**src/rtl/core_pkg.sv**
```systemverilog
// Shared definitions for the RISC-V pipeline front end.
// Provides default widths, reset PC, the canonical NOP and PC alignment.
package core_pkg;

  localparam int          XLEN      = 32;
  localparam logic [31:0] RESET_PC  = 32'h0000_0000;
  localparam logic [31:0] NOP_INSTR = 32'h0000_0013;

  function automatic logic [XLEN-1:0] pc_align(input logic [XLEN-1:0] addr);
    return addr & ~XLEN'(3);
  endfunction

endpackage

```
**src/rtl/sync_fifo.sv**
```systemverilog
// Synchronous FIFO with a registered head and a flush that acts like reset.
// A push into a full FIFO is accepted only when a pop happens in the same cycle.
module sync_fifo #(
  parameter int WIDTH = 64,
  parameter int DEPTH = 4,
  localparam int AW = $clog2(DEPTH),
  localparam int CW = $clog2(DEPTH + 1)
) (
  input  logic             clk,
  input  logic             reset,
  input  logic             push,
  input  logic             pop,
  input  logic             flush,
  input  logic [WIDTH-1:0] wdata,
  output logic             full,
  output logic             empty,
  output logic [CW-1:0]    count,
  output logic [WIDTH-1:0] head
);

  logic [WIDTH-1:0] mem_q [DEPTH];
  logic [AW-1:0]    rd_ptr_q, rd_ptr_d;
  logic [AW-1:0]    wr_ptr_q, wr_ptr_d;
  logic [CW-1:0]    count_q, count_d;
  logic             do_push, do_pop;

  assign full  = (count_q == CW'(DEPTH));
  assign empty = (count_q == '0);
  assign count = count_q;
  assign head  = mem_q[rd_ptr_q];

  always_comb begin
    do_push  = push & (~full | pop);
    do_pop   = pop & ~empty;
    rd_ptr_d = rd_ptr_q;
    wr_ptr_d = wr_ptr_q;
    count_d  = count_q;
    if (flush) begin
      rd_ptr_d = '0;
      wr_ptr_d = '0;
      count_d  = '0;
    end else begin
      if (do_push) wr_ptr_d = wr_ptr_q + AW'(1);
      if (do_pop)  rd_ptr_d = rd_ptr_q + AW'(1);
      count_d = count_q + CW'(do_push) - CW'(do_pop);
    end
  end

  // NOTE: sequential state uses non-blocking assignments so every flop samples pre-edge values.
  always_ff @(posedge clk) begin
    if (reset) begin
      rd_ptr_q <= '0;
      wr_ptr_q <= '0;
      count_q  <= '0;
    end else begin
      rd_ptr_q <= rd_ptr_d;
      wr_ptr_q <= wr_ptr_d;
      count_q  <= count_d;
    end
  end

  // NOTE: storage is not reset; count_q alone decides which entries are meaningful.
  always_ff @(posedge clk) begin
    if (do_push && !flush) mem_q[wr_ptr_q] <= wdata;
  end

endmodule

```
**src/rtl/fetch_unit.sv**
```systemverilog
// Fetch stage: issues word-aligned requests to a variable-latency imem, squashes
// responses owed to a redirected path and queues {instr, pc} pairs for decode.
module fetch_unit
  import core_pkg::*;
#(
  parameter int              XLEN     = core_pkg::XLEN,
  parameter int              DEPTH    = 4,
  parameter logic [XLEN-1:0] RESET_PC = core_pkg::RESET_PC,
  localparam int             CW       = $clog2(DEPTH + 1)
) (
  input  logic            clk,
  input  logic            reset,
  input  logic            redirect,
  input  logic [XLEN-1:0] redirect_pc,
  output logic            imem_req,
  output logic [XLEN-1:0] imem_addr,
  input  logic            imem_gnt,
  input  logic            imem_rvalid,
  input  logic [31:0]     imem_rdata,
  output logic            instr_valid,
  output logic [31:0]     instr,
  output logic [XLEN-1:0] instr_pc,
  input  logic            instr_ready,
  output logic [CW-1:0]   occupancy
);

  localparam logic [CW:0] BUDGET = (CW + 1)'(DEPTH);

  logic [XLEN-1:0] fetch_pc_q, fetch_pc_d;
  logic [XLEN-1:0] resp_pc_q, resp_pc_d;
  logic [CW-1:0]   inflight_q, inflight_d;
  logic [CW-1:0]   discard_q, discard_d;
  logic            grant, fifo_push, fifo_pop, fifo_full, fifo_empty;
  logic [31+XLEN:0] fifo_head;

  // Outstanding plus queued never exceeds DEPTH, so responses are never back-pressured.
  assign imem_req  = ~reset & ~redirect & ~fifo_full &
                     (({1'b0, inflight_q} + {1'b0, occupancy}) < BUDGET);
  assign imem_addr = fetch_pc_q;
  assign grant     = imem_req & imem_gnt;

  assign fifo_push = imem_rvalid & (discard_q == '0) & ~redirect;
  assign fifo_pop  = instr_valid & instr_ready & ~redirect;

  always_comb begin
    fetch_pc_d = fetch_pc_q;
    resp_pc_d  = resp_pc_q;
    discard_d  = discard_q;
    inflight_d = inflight_q + CW'(grant) - CW'(imem_rvalid);
    if (redirect) begin
      fetch_pc_d = pc_align(redirect_pc);
      resp_pc_d  = pc_align(redirect_pc);
      // inflight already includes words still pending discard, so this is every owed response.
      discard_d  = inflight_q - CW'(imem_rvalid);
    end else begin
      if (grant) fetch_pc_d = fetch_pc_q + XLEN'(4);
      if (imem_rvalid) begin
        if (discard_q != '0) discard_d = discard_q - CW'(1);
        else                 resp_pc_d = resp_pc_q + XLEN'(4);
      end
    end
  end

  always_ff @(posedge clk) begin
    if (reset) begin
      fetch_pc_q <= RESET_PC;
      resp_pc_q  <= RESET_PC;
      inflight_q <= '0;
      discard_q  <= '0;
    end else begin
      fetch_pc_q <= fetch_pc_d;
      resp_pc_q  <= resp_pc_d;
      inflight_q <= inflight_d;
      discard_q  <= discard_d;
    end
  end

  sync_fifo #(
    .WIDTH (32 + XLEN),
    .DEPTH (DEPTH)
  ) u_iq (
    .clk   (clk),
    .reset (reset),
    .push  (fifo_push),
    .pop   (fifo_pop),
    .flush (redirect),
    .wdata ({imem_rdata, resp_pc_q}),
    .full  (fifo_full),
    .empty (fifo_empty),
    .count (occupancy),
    .head  (fifo_head)
  );

  assign instr_valid = ~fifo_empty;
  assign instr       = fifo_head[31+XLEN:XLEN];
  assign instr_pc    = fifo_head[XLEN-1:0];

endmodule

```
**config.mk**
```make
export PLATFORM = asap7
export DESIGN_NAME = fetch_unit
export DESIGN_NICKNAME = d
export VERILOG_FILES = /design/src/rtl/core_pkg.sv /design/src/rtl/sync_fifo.sv /design/src/rtl/fetch_unit.sv
export SDC_FILE = /design/constraint.sdc
export NUM_CORES = 1
export LEC_CHECK = 0
export BUFFER_PORTS_ARGS = -buffer_cell BUFx2_ASAP7_75t_R
export CAP_MARGIN = 10
export CORE_UTILIZATION = 49
export CORNER = TC
export DETAILED_ROUTE_END_ITERATION = 10
export GPL_ROUTABILITY_DRIVEN = 0
export PLACE_DENSITY = 0.8
export SKIP_CTS_REPAIR_TIMING = 1
export SYNTH_ARGS = -nofsm -noshare
export SYNTH_HDL_FRONTEND = slang
export SYNTH_SLANG_ARGS = --single-unit
```
**constraint.sdc**
```tcl
# times in ps, capacitances in fF
create_clock -name clk -period 390 [get_ports clk]
set_input_delay 78 -clock clk [delete_from_list [all_inputs] [get_ports clk]]
set_output_delay 78 -clock clk [all_outputs]
set_load 1 [all_outputs]
```
==> metrics.md, run 1 <==
| Metric | Value |
|---|---|
| Worst-path clk slew | `24 ps` |
| PortBufs | `164` |
| Final core utilization | `54.2%` |
| Status | `complete, but fails checks` |
| Clk root buf | `BUFx8` |
| Final Net Count | `2035` |
| Final setup viols | `47` |
| Mapped Area | `233 µm²` |
| Setup CP Type | `reg -> out` |
| Die area | `567 µm²` |
| Share of cells above drive strength 1 | `between 30% and 40%` |
| Wl on M2 | `1830 µm` |
| Main synth FF type | `DFFHQNx1` |
| Number of fill cells | `2204` |
| Initial Util | `49.6%` |
| Fin. Hold Viols | `0` |
| Worst EP arrival | `327 ps` |
| Largest net degree at the start of global routing | `63` |
| Worst-margin pin slew | `159 ps` |
| Final Max Slew Viols | `0` |
| CTS Buffer Depth | `3` |
| Clock insertion delay at the later pin of the skew report | `89 ps` |
| Distinct cells, synth | `44` |
| Worst-path fanout max | `52` |
| Final wirelength | `just under 5000 µm` |
| Achievable Freq | `2470 MHz` |
| Failing checks | `setup timing` |
| Drt initial violations | `between 400 and 500` |
| FF+latch count, synth | `323` |
| M3 Use GR | `19.9%` |
| Class of the worst hold path | `in -> reg` |
| Power per cell area | `11900 nW/µm²` |
| Ys Warns | `1` |
| Area occupied by multi-input gates | `119 µm²` |
| DIE WIDTH | `23.8 µm` |
| Layout area overhead | `9.33%` |
| Global route total overflow | `0` |
| Max cap viols | `0` |
| Vias per cell | `7.55` |
| Synth Area per Inst | `0.125 µm²` |
| Final worst slack | `-15.5 ps` |
| # IOs | `171` |
| Worst setup SP type | `register` |
| CP Capture Type | `output pin` |
| Detail Route Antenna Nets | `0` |
| Area of the core | `470 µm²` |
| Post-layout minimum cycle time | `405 ps` |
| Remaining DRCs | `0` |
| Place WS | `32.9 ps` |
| CTS Buf Count | `19` |
| CTS tree | `built` |
| GRT Util Overall | `9.73%` |
| Storage cell area | `94.2 µm²` |
| Vias in the first global route | `14700` |
| ANT cells | `0` |
| Max VDD drop | `0.00912 V` |
| M3 WL | `between 2000 and 2500 µm` |
| Slew headroom | `50.5%` |
| Hpwl dp | `3180 µm` |
| Clock sink count | `about 320` |
| Seq/Total Area, Yosys | `about two fifths` |
| Max H-tree Level | `1` |
| Req. time, crit path | `312 ps` |
| Asr flop ratio synth | `0%` |
| Hold_ws | `around 12 ps` |
| First-pass GRT wire length | `7350 µm` |
| Router iterations before antenna repair | `4` |
| Syn Inst Count | `1872` |
| Vias | `16100` |
| Drt wl/cell | `about 2.3 µm` |
| Clock Skew | `around 9.6 ps` |
| Die Y | `between 20 and 25 µm` |
| RSZ-0062 raised after global routing | `true` |
| M2 usage | `between 20% and 30%` |
| Period utilization | `104%` |
| M4 wire length | `564 µm` |
| M4 Usage GRT | `2.56%` |
| Pleak | `about 250 nW` |
| GRT Max-Usage Layer | `M2` |
| Row cnt | `80` |
routing by layer:
| metal | share of wire, % | vias to the layer above |
|---|---|---|
| M7 | 0 | - |
| M3 | 48 | 997 |
| M1 | - | 6377 |
| M6 | 0 | 0 |
| M4 | 12 | 101 |
| M5 | 1.6 | 0 |
| M2 | 38 | 8659 |
registers in the layout, indices dropped and copies added (netlist names), named ones only:
register       flops
u_iq.wr_ptr_q      2
resp_pc_q         30
u_iq.mem_q       248
discard_q          3
imem_addr         30
u_iq.rd_ptr_q      2
u_iq.count         3
inflight_q         3
cells in the mapped netlist (4+ instances only):
library cell | n | share of area, %
BUFx4f | 6 | 0.30
OA21x2 | 99 | 4.3
AND2x2 | 152 | 5.7
AO22x1 | 6 | 0.34
XOR2x2 | 8 | 0.55
NOR3x1 | 4 | 0.28
AO221x1 | 6 | 0.38
OR4x1 | 35 | 1.5
XNOR2x2 | 16 | 1.1
AO21x1 | 236 | 8.9
NOR2x1 | 153 | 5.7
OA211x2 | 72 | 3.6
INVx1 | 183 | 3.4
OR3x1 | 45 | 1.7
AND4x1 | 6 | 0.26
OR5x1 | 11 | 0.55
OR2x2 | 18 | 0.68
DFFHQNx1 | 323 | 40
AO21x2 | 40 | 1.8
BUFx6f | 13 | 0.81
AND3x1 | 21 | 0.79
BUFx3 | 14 | 0.53
BUFx2 | 126 | 3.9
AO32x1 | 19 | 0.95
NAND2x1 | 147 | 5.5
OAI21x1 | 18 | 0.90
AOI21x1 | 74 | 3.7
where the power goes:
group	switching, mW	leakage [nW]	internal (mW)
Combinational	0.326	170	0.474
Sequential	0.143	71.9	1.34
Clock	0.345	11.8	0.400
Total	0.814	253	2.21
critical path, cell delays in order (launching register included):
cell,delay (ps)
DFFHQNx3,88
BUFx10,45
OA211x2,48
AO21x1,22
BUFx2,20
logic make-up (layout without fill, tap and decap cells):
group                    Yosys count  after routing  synth area share, %
AO/OA/AOI/OAI                    579            579                 25.5
XOR/XNOR                          25             25                 1.73
adder cells (fa/ha/maj)            1              1               0.0875
buffers and inverters            343            444                 9.03
flip-flops                       323            323                 40.4
other                              1              4               0.0188
AND/OR/NAND/NOR                  600            600                 23.2
layout by cell type (no fill, tap or decap), drive strengths merged, types with 46 or more instances in the layout:
master,n
DFFHQN,323
OA21,99
BUF,257
AO21,276
NOR2,154
OA211,72
INV,186
NAND2,147
AOI21,74
AND2,152
OR3,46
stage by stage:
stage                     setup TNS [ps]  instances  area, µm²  total power, mW
final                               -333       2136        255             3.03
after global routing                -954       2136        255             3.12
after CTS                          -1132       2122        250             3.01
after detailed placement               0       2089        242             2.29
after global placement                 0       2089        242             2.27
after floorplan                        0       1875        233             2.11
worst paths after layout:
check	startpoint	end	slack [ps]	cells past startpoint
worst min-delay path	imem_rdata[29]	u_iq.mem_q[1][61]	12	2
worst max-delay path	register	instr[12]	-15	4
worst max register to register	u_iq.count[1]	imem_addr[23]	45	6
worst min register to register	u_iq.mem_q[2][30]	u_iq.mem_q[2][30]	54	1
layout make-up:
type                            count  share of cell area (%)
Tap cell                          160                    1.83
Timing Repair Buffer              227                    8.33
Multi-Input combinational cell   1205                    46.5
Clock buffer                       30                    2.92
Inverter                          184                    3.17
Tie cell                            4                  0.0686
Sequential cell                   323                    37.0
Clock inverter                      3                   0.206
(Power assumes the default switching activity.)
==> run 2, diff against run 1 <==
- CELL_PAD_IN_SITES_DETAIL_PLACEMENT: default -> 0
- CELL_PAD_IN_SITES_GLOBAL_PLACEMENT: default -> 2
- CORE_UTILIZATION: 49 -> 35
- PLACE_DENSITY: 0.8 -> 0.86
==> run 2 against run 1 <==
  * The flow still finishes with violations (setup timing)
  * Critical endpoint is now instr[23]
  * Non-clock buffer count is 26 higher
  * Sequential share of layout area is 0.60 points lower
  * Sequential cell count stayed put
==> metrics.md, run 2 (synthesis results as in run 1) <==
| Metric | Value |
|---|---|
| Status | `complete, but fails checks` |
| Failing checks | `setup timing` |
| Most flop-heavy register | `u_iq.mem_q` |
| ANT cells | `0 (unchanged)` |
| Max VDD drop | `0.00420 V (-54%)` |
| HP Start | `imem_rdata[0]` |
| Top Family by Delay on Critical Path | `buffers and inverters` |
| RSZ-0062 raised after global routing | `true` |
| Class of the worst hold path | `in -> reg` |
| Wl on M2 | `2220 µm (+21%)` |
| Die Y | `27.8 µm (+17%)` |
| Drt wl/cell | `2.36 µm (+4.8%)` |
| Vias in the first global route | `14900 (+1.5%)` |
| Max cap viols | `0 (unchanged)` |
| Final wirelength | `5280 µm (+9.8%)` |
| Start of the worst register-to-register path | `u_iq.count[1]` |
| Placed Cells | `2181 (+4.4%)` |
| Worst-path fanout max | `36 (-31%)` |
| Critical Path Slowest Stage Cell | `DFFHQNx3` |
| Final cell count without fillers | `2239 (+4.8%)` |
| Max H-tree Level | `1 (unchanged)` |
| Final setup viols | `56 (+19%)` |
| Row cnt | `95 (+19%)` |
| Most frequent cells in the layout | `DFFHQNx1 (321), AO21x1 (236), INVx1 (182)` |
| Final Net Count | `2061 (+1.3%)` |
| CP Capture Type | `output pin` |
| Crit Reg-Reg Endpoint | `imem_addr[23]` |
| Clk root buf | `BUFx8` |
| Hold EP | `u_iq.mem_q[2][32]` |
| Post-layout minimum cycle time | `409 ps (+3.33 ps)` |
| Hold path cells | `2 (unchanged)` |
| CTS tree | `built` |
| Drt initial violations | `384 (-16%)` |
| R2r worst-path depth | `6 (unchanged)` |
| GRT Util Overall | `7.69% (-2.0 points)` |
| Largest net degree at the start of global routing | `73 (+16%)` |
| Worst-margin pin slew | `156 ps (-2.22 ps)` |
| Die area | `774 µm² (+36%)` |
| Clock Skew | `7.94 ps (-1.70 ps)` |
| CTS Buffer Depth | `3 (unchanged)` |
| Largest register FFs | `248 (unchanged)` |
| # IOs | `171 (unchanged)` |
| Hpwl dp | `3420 µm (+7.6%)` |
| Vias | `16300 (+0.80%)` |
| Initial Util | `35.3% (-14 points)` |
| Pleak | `260 nW (+2.7%)` |
| Global route total overflow | `0 (unchanged)` |
| Remaining DRCs | `0 (unchanged)` |
| Detail Route Antenna Nets | `0 (unchanged)` |
| Final worst slack | `-18.8 ps (-3.33 ps)` |
| First-pass GRT wire length | `7750 µm (+5.5%)` |
| Slew headroom | `51.2% (+0.69 points)` |
| Cell area after placement | `246 µm² (+1.6%)` |
| Period utilization | `105% (+0.85 points)` |
| Clock sink count | `323 (unchanged)` |
| Max incr delay on CP | `72 ps (-16 ps)` |
| Fin. Hold Viols | `0 (unchanged)` |
| Req. time, crit path | `312 ps (about the same)` |
| Worst EP arrival | `331 ps (+3 ps)` |
| M3 WL | `2470 µm (+6.1%)` |
| Buffers and inverters on the worst path | `3 (+1)` |
| Clock insertion delay at the later pin of the skew report | `89 ps (about the same)` |
| Final instance area | `259 µm² (+1.7%)` |
| Final Max Slew Viols | `0 (unchanged)` |
| Power per cell area | `11500 nW/µm² (-3.1%)` |
| Area of the core | `661 µm² (+41%)` |
| Router iterations before antenna repair | `4 (unchanged)` |
| PortBufs | `164 (unchanged)` |
| Worst path cell trace | `BUFx3, BUFx16f, OA211x2, AO21x1, BUFx2` |
| Commonest non-fill, non-tap cell in the layout | `DFFHQNx1` |
| Share of cells above drive strength 1 | `35.4% (+0.46 points)` |
| Setup CP Type | `reg -> out` |
| Worst setup SP type | `register` |
| Worst-path clk slew | `19 ps (-6 ps)` |
| CTS Buf Count | `19 (unchanged)` |
| R2R Setup Slk | `44 ps (about the same)` |
| Vias per cell | `7.26 (-3.8%)` |
| M4 wire length | `473 µm (-16%)` |
| Number of fill cells | `3273 (+49%)` |
| Layout area overhead | `11.1%` |
| Achievable Freq | `2450 MHz (-0.81%)` |
| DIE WIDTH | `27.8 µm (+17%)` |
## run 2: cell count changes in the layout (fill, tap and decap cells not counted), moves of 2 or more
cell | before | now
BUFx2 | 130 | 153
BUFx3 | 72 | 65
BUFx12f | 8 | 14
NAND2x1 | 136 | 142
NAND2x2 | 11 | 5
BUFx4f | 4 | 8
INVx3 | 0 | 3
BUFx6f | 12 | 10
## run 2: layout make-up
class,instances,area (µm²),area share (%)
well taps,238,6.94,2.68
inverters,184,8.08,3.12
clock buffers,28,6.93,2.67
tie cells,4,0.175,0.0675
clock inverters,4,0.321,0.124
repair buffers,253,24.3,9.39
multi-input cells,1205,118,45.6
flip-flops and latches,323,94.2,36.3
## run 2: layer usage
layer / vias up / share of wire (%) / track usage [%]
M7: - / 0 / 0
M6: 0 / 0 / 0
M5: 2 / 2.0 / 1.08
M4: 93 / 9.0 / 2.40
M3: 756 / 47 / 15.4
M2: 8985 / 42 / 18.5
M1: 6427 / - / -
## run 2: worst max-delay path by stage
| stage | startpoint | to | slack, ps | cells after the start |
|---|---|---|---|---|
| after floorplan | inflight_q[1] | inflight_q[2] | 8 | 11 |
| after global placement | redirect | inflight_q[2] | 29 | 9 |
| after detailed placement | redirect | inflight_q[2] | 28 | 9 |
| after CTS | register | instr_pc[24] | -37 | 6 |
| after global routing | register | instr_pc[15] | -27 | 7 |
| final | register | instr[23] | -19 | 5 |
## run 2: metrics by stage
stage	setup TNS, ps	utilization, %	hold slack (ps)	power [mW]	setup slack [ps]
floorplan	0	-	53.4	2.11	7.63
global placement	0	37.2	54.3	2.29	29.2
detailed placement	0	37.2	54.8	2.30	28.5
CTS	-1478	38.3	8.80	2.99	-37.3
global route	-1344	39.2	6.96	3.08	-27.3
finish	-616	39.2	13.1	2.98	-18.8
## run 2: where the power goes
| group | switching [mW] | internal, mW |
|---|---|---|
| logic | 0.332 | 0.461 |
| registers | 0.133 | 1.34 |
| clock network | 0.344 | 0.372 |
## run 2: worst reg2reg max path: cells and delay by family (launching register included)
family / cells / stage delay [ps]
compound gates: 2 / 74
simple gates: 3 / 141
flops: 1 / 82
buf+inv: 1 / 41
==> run 3, diff against run 2 <==
- clock period: 390 -> 340 ps (I/O delays scaled with it)
==> run 3 against run 2 <==
  * The run still ends with setup timing unresolved
  * Worst hold slack worse by 8.2 ps
  * Cell count up 1.9%
  * Clock skew up 1.9 ps
  * Wire length down 1.5%
  * Setup slack worse by 31 ps
  * Sequential cell count unchanged
  * First-iteration DRC count up 12%
  * Combinational power up 18%
  * Die area unchanged
  * Critical path depth up 1
  * Critical endpoint is now instr[9]
  * Largest cell class unchanged
==> metrics.md, run 3 (synthesis results as in run 1) <==
| Metric | Value |
|---|---|
| Status | `complete, but fails checks` |
| Failing checks | `setup timing` |
| Req. time, crit path | `272 ps (-40 ps)` |
| Vias in the first global route | `15000 (+0.48%)` |
| ANT cells | `0 (unchanged)` |
| R2r worst-path depth | `6 (unchanged)` |
| Most flop-heavy register | `u_iq.mem_q` |
| Slew headroom | `54.2% (+3.0 points)` |
| Critical Path Slowest Stage Cell | `DFFHQNx3` |
| Commonest non-fill, non-tap cell in the layout | `DFFHQNx1` |
| Hold EP | `u_iq.mem_q[1][50]` |
| Cell area after placement | `249 µm² (+1.3%)` |
| Final setup viols | `62 (+11%)` |
| Final instance area | `263 µm² (+1.5%)` |
| M3 WL | `2420 µm (-2.1%)` |
| CP Capture Type | `output pin` |
| Max incr delay on CP | `70 ps (-2 ps)` |
| CTS Buffer Depth | `3 (unchanged)` |
| Global route total overflow | `0 (unchanged)` |
| Largest net degree at the start of global routing | `63 (-14%)` |
| Clock insertion delay at the later pin of the skew report | `91 ps (+2 ps)` |
| GRT Util Overall | `7.79% (+0.11 points)` |
| Largest register FFs | `248 (unchanged)` |
| Share of cells above drive strength 1 | `36.6% (+1.2 points)` |
| Setup CP Type | `reg -> out` |
| Most frequent cells in the layout | `DFFHQNx1 (320), AO21x1 (236), BUFx2 (193)` |
| Layout area overhead | `12.8%` |
| Crit Reg-Reg Endpoint | `imem_addr[23]` |
| PortBufs | `164 (unchanged)` |
| Place WS | `0.369 ps (-28.1 ps)` |
| Drt initial violations | `429 (+12%)` |
| Worst path cell trace | `BUFx6f, BUFx16f, NAND2x1, OA211x2, AO21x1, BUFx2` |
| Final worst slack | `-49.8 ps (-31.0 ps)` |
| Period utilization | `115%` |
| Worst-path fanout max | `44 (+22%)` |
| Class of the worst hold path | `in -> reg` |
| Worst EP arrival | `322 ps (-9 ps)` |
| Final cell count without fillers | `2282 (+1.9%)` |
| R2R Setup Slk | `16 ps (-28 ps)` |
| DIE WIDTH | `27.8 µm (unchanged)` |
| Worst-margin pin slew | `147 ps (-9.69 ps)` |
| Post-layout minimum cycle time | `390 ps` |
| Vias per cell | `7.21 (-0.75%)` |
| Max VDD drop | `0.00492 V (+17%)` |
| Clock Skew | `9.80 ps (+1.86 ps)` |
| Drt wl/cell | `2.28 µm (-3.3%)` |
| Total power | `3.58 mW (+20%)` |
| Wl on M2 | `2240 µm (+0.58%)` |
| Setup TNS | `-2608 ps (-1992 ps)` |
| Die Y | `27.8 µm (unchanged)` |
| Vias | `16500 (+1.2%)` |
| Power per cell area | `13600 nW/µm² (+18%)` |
| RSZ-0062 raised after global routing | `true` |
| Max H-tree Level | `1 (unchanged)` |
| First-pass GRT wire length | `7870 µm (+1.5%)` |
| Detail Route Antenna Nets | `0 (unchanged)` |
| Max cap viols | `0 (unchanged)` |
| # IOs | `171 (unchanged)` |
| Final core utilization | `39.8% (+0.59 points)` |
| Clock sink count | `323 (unchanged)` |
| Initial Util | `35.3% (unchanged)` |
| Worst setup SP type | `register` |
| Fin. Hold Viols | `0 (unchanged)` |
| Pleak | `261 nW (+0.47%)` |
| Start of the worst register-to-register path | `u_iq.count[1]` |
| Number of fill cells | `3176 (-3.0%)` |
| CTS tree | `built` |
| Achievable Freq | `2570 MHz` |
| Hpwl dp | `3520 µm (+2.9%)` |
| Die area | `774 µm² (unchanged)` |
| Remaining DRCs | `0 (unchanged)` |
| Row cnt | `95 (unchanged)` |
| Clk root buf | `BUFx8` |
| CTS Buf Count | `20 (+1)` |
| Final Net Count | `2102 (+2.0%)` |
| Final Max Slew Viols | `0 (unchanged)` |
| Hold path cells | `2 (unchanged)` |
| Router iterations before antenna repair | `4 (unchanged)` |
| Hold_ws | `4.93 ps (-8.16 ps)` |
| Placed Cells | `2207 (+1.2%)` |
| HP Start | `imem_rdata[18]` |
| Worst-path clk slew | `17 ps (-2 ps)` |
| Final wirelength | `5200 µm (-1.5%)` |
| M4 wire length | `458 µm (-3.2%)` |
| Area of the core | `661 µm² (unchanged)` |
==> run 3: changes by cell type in the layout (fill, tap and decap cells not counted), moves of 5 or more <==
| cell | change |
|---|---|
| BUFx12f | -9 |
| BUFx2 | +40 |
| BUFx24 | +5 |
| BUFx4f | -5 |
| BUFx6f | +8 |
| BUFx3 | +6 |
==> run 3: worst max-delay path, delay by kind of cell (launching register included) <==
family                 cells  cell delay [ps]
flip-flops                 1               70
AO/OA/AOI/OAI              2               60
buffers and inverters      3               77
AND/OR/NAND/NOR            1               13
==> run 3: worst max-delay path by stage <==
stage	from	end	slack, ps	depth (start not counted)
floorplan	inflight_q[1]	inflight_q[2]	-13	11
CTS	register	instr[2]	-71	4
detailed placement	redirect	inflight_q[2]	0.4	9
global placement	redirect	inflight_q[2]	-1	9
finish	register	instr[9]	-50	6
global route	register	instr[8]	-61	6
==> run 3: cell type report <==
class | count | area, µm² | area share (%)
flip-flops and latches | 323 | 94.2 | 35.8
inverters | 184 | 8.09 | 3.08
clock inverters | 5 | 0.846 | 0.321
well taps | 238 | 6.94 | 2.64
repair buffers | 293 | 26.5 | 10.1
multi-input cells | 1205 | 118 | 44.8
tie cells | 4 | 0.175 | 0.0665
clock buffers | 30 | 8.35 | 3.17
==> run 3: where the power goes <==
part | internal [mW] | total, mW | switching, mW
registers | 1.54 | 1.68 | 0.144
clock network | 0.532 | 0.961 | 0.430
logic | 0.541 | 0.934 | 0.393
==> run 3: layer usage <==
metal / vias up / global-route usage, % / part of all wire (%)
M1: 6511 / - / -
M6: 0 / 0 / 0
M5: 2 / 0.999 / 1.6
M4: 90 / 2.01 / 8.8
M3: 776 / 15.4 / 47
M7: - / 0 / 0
M2: 9072 / 19.6 / 43
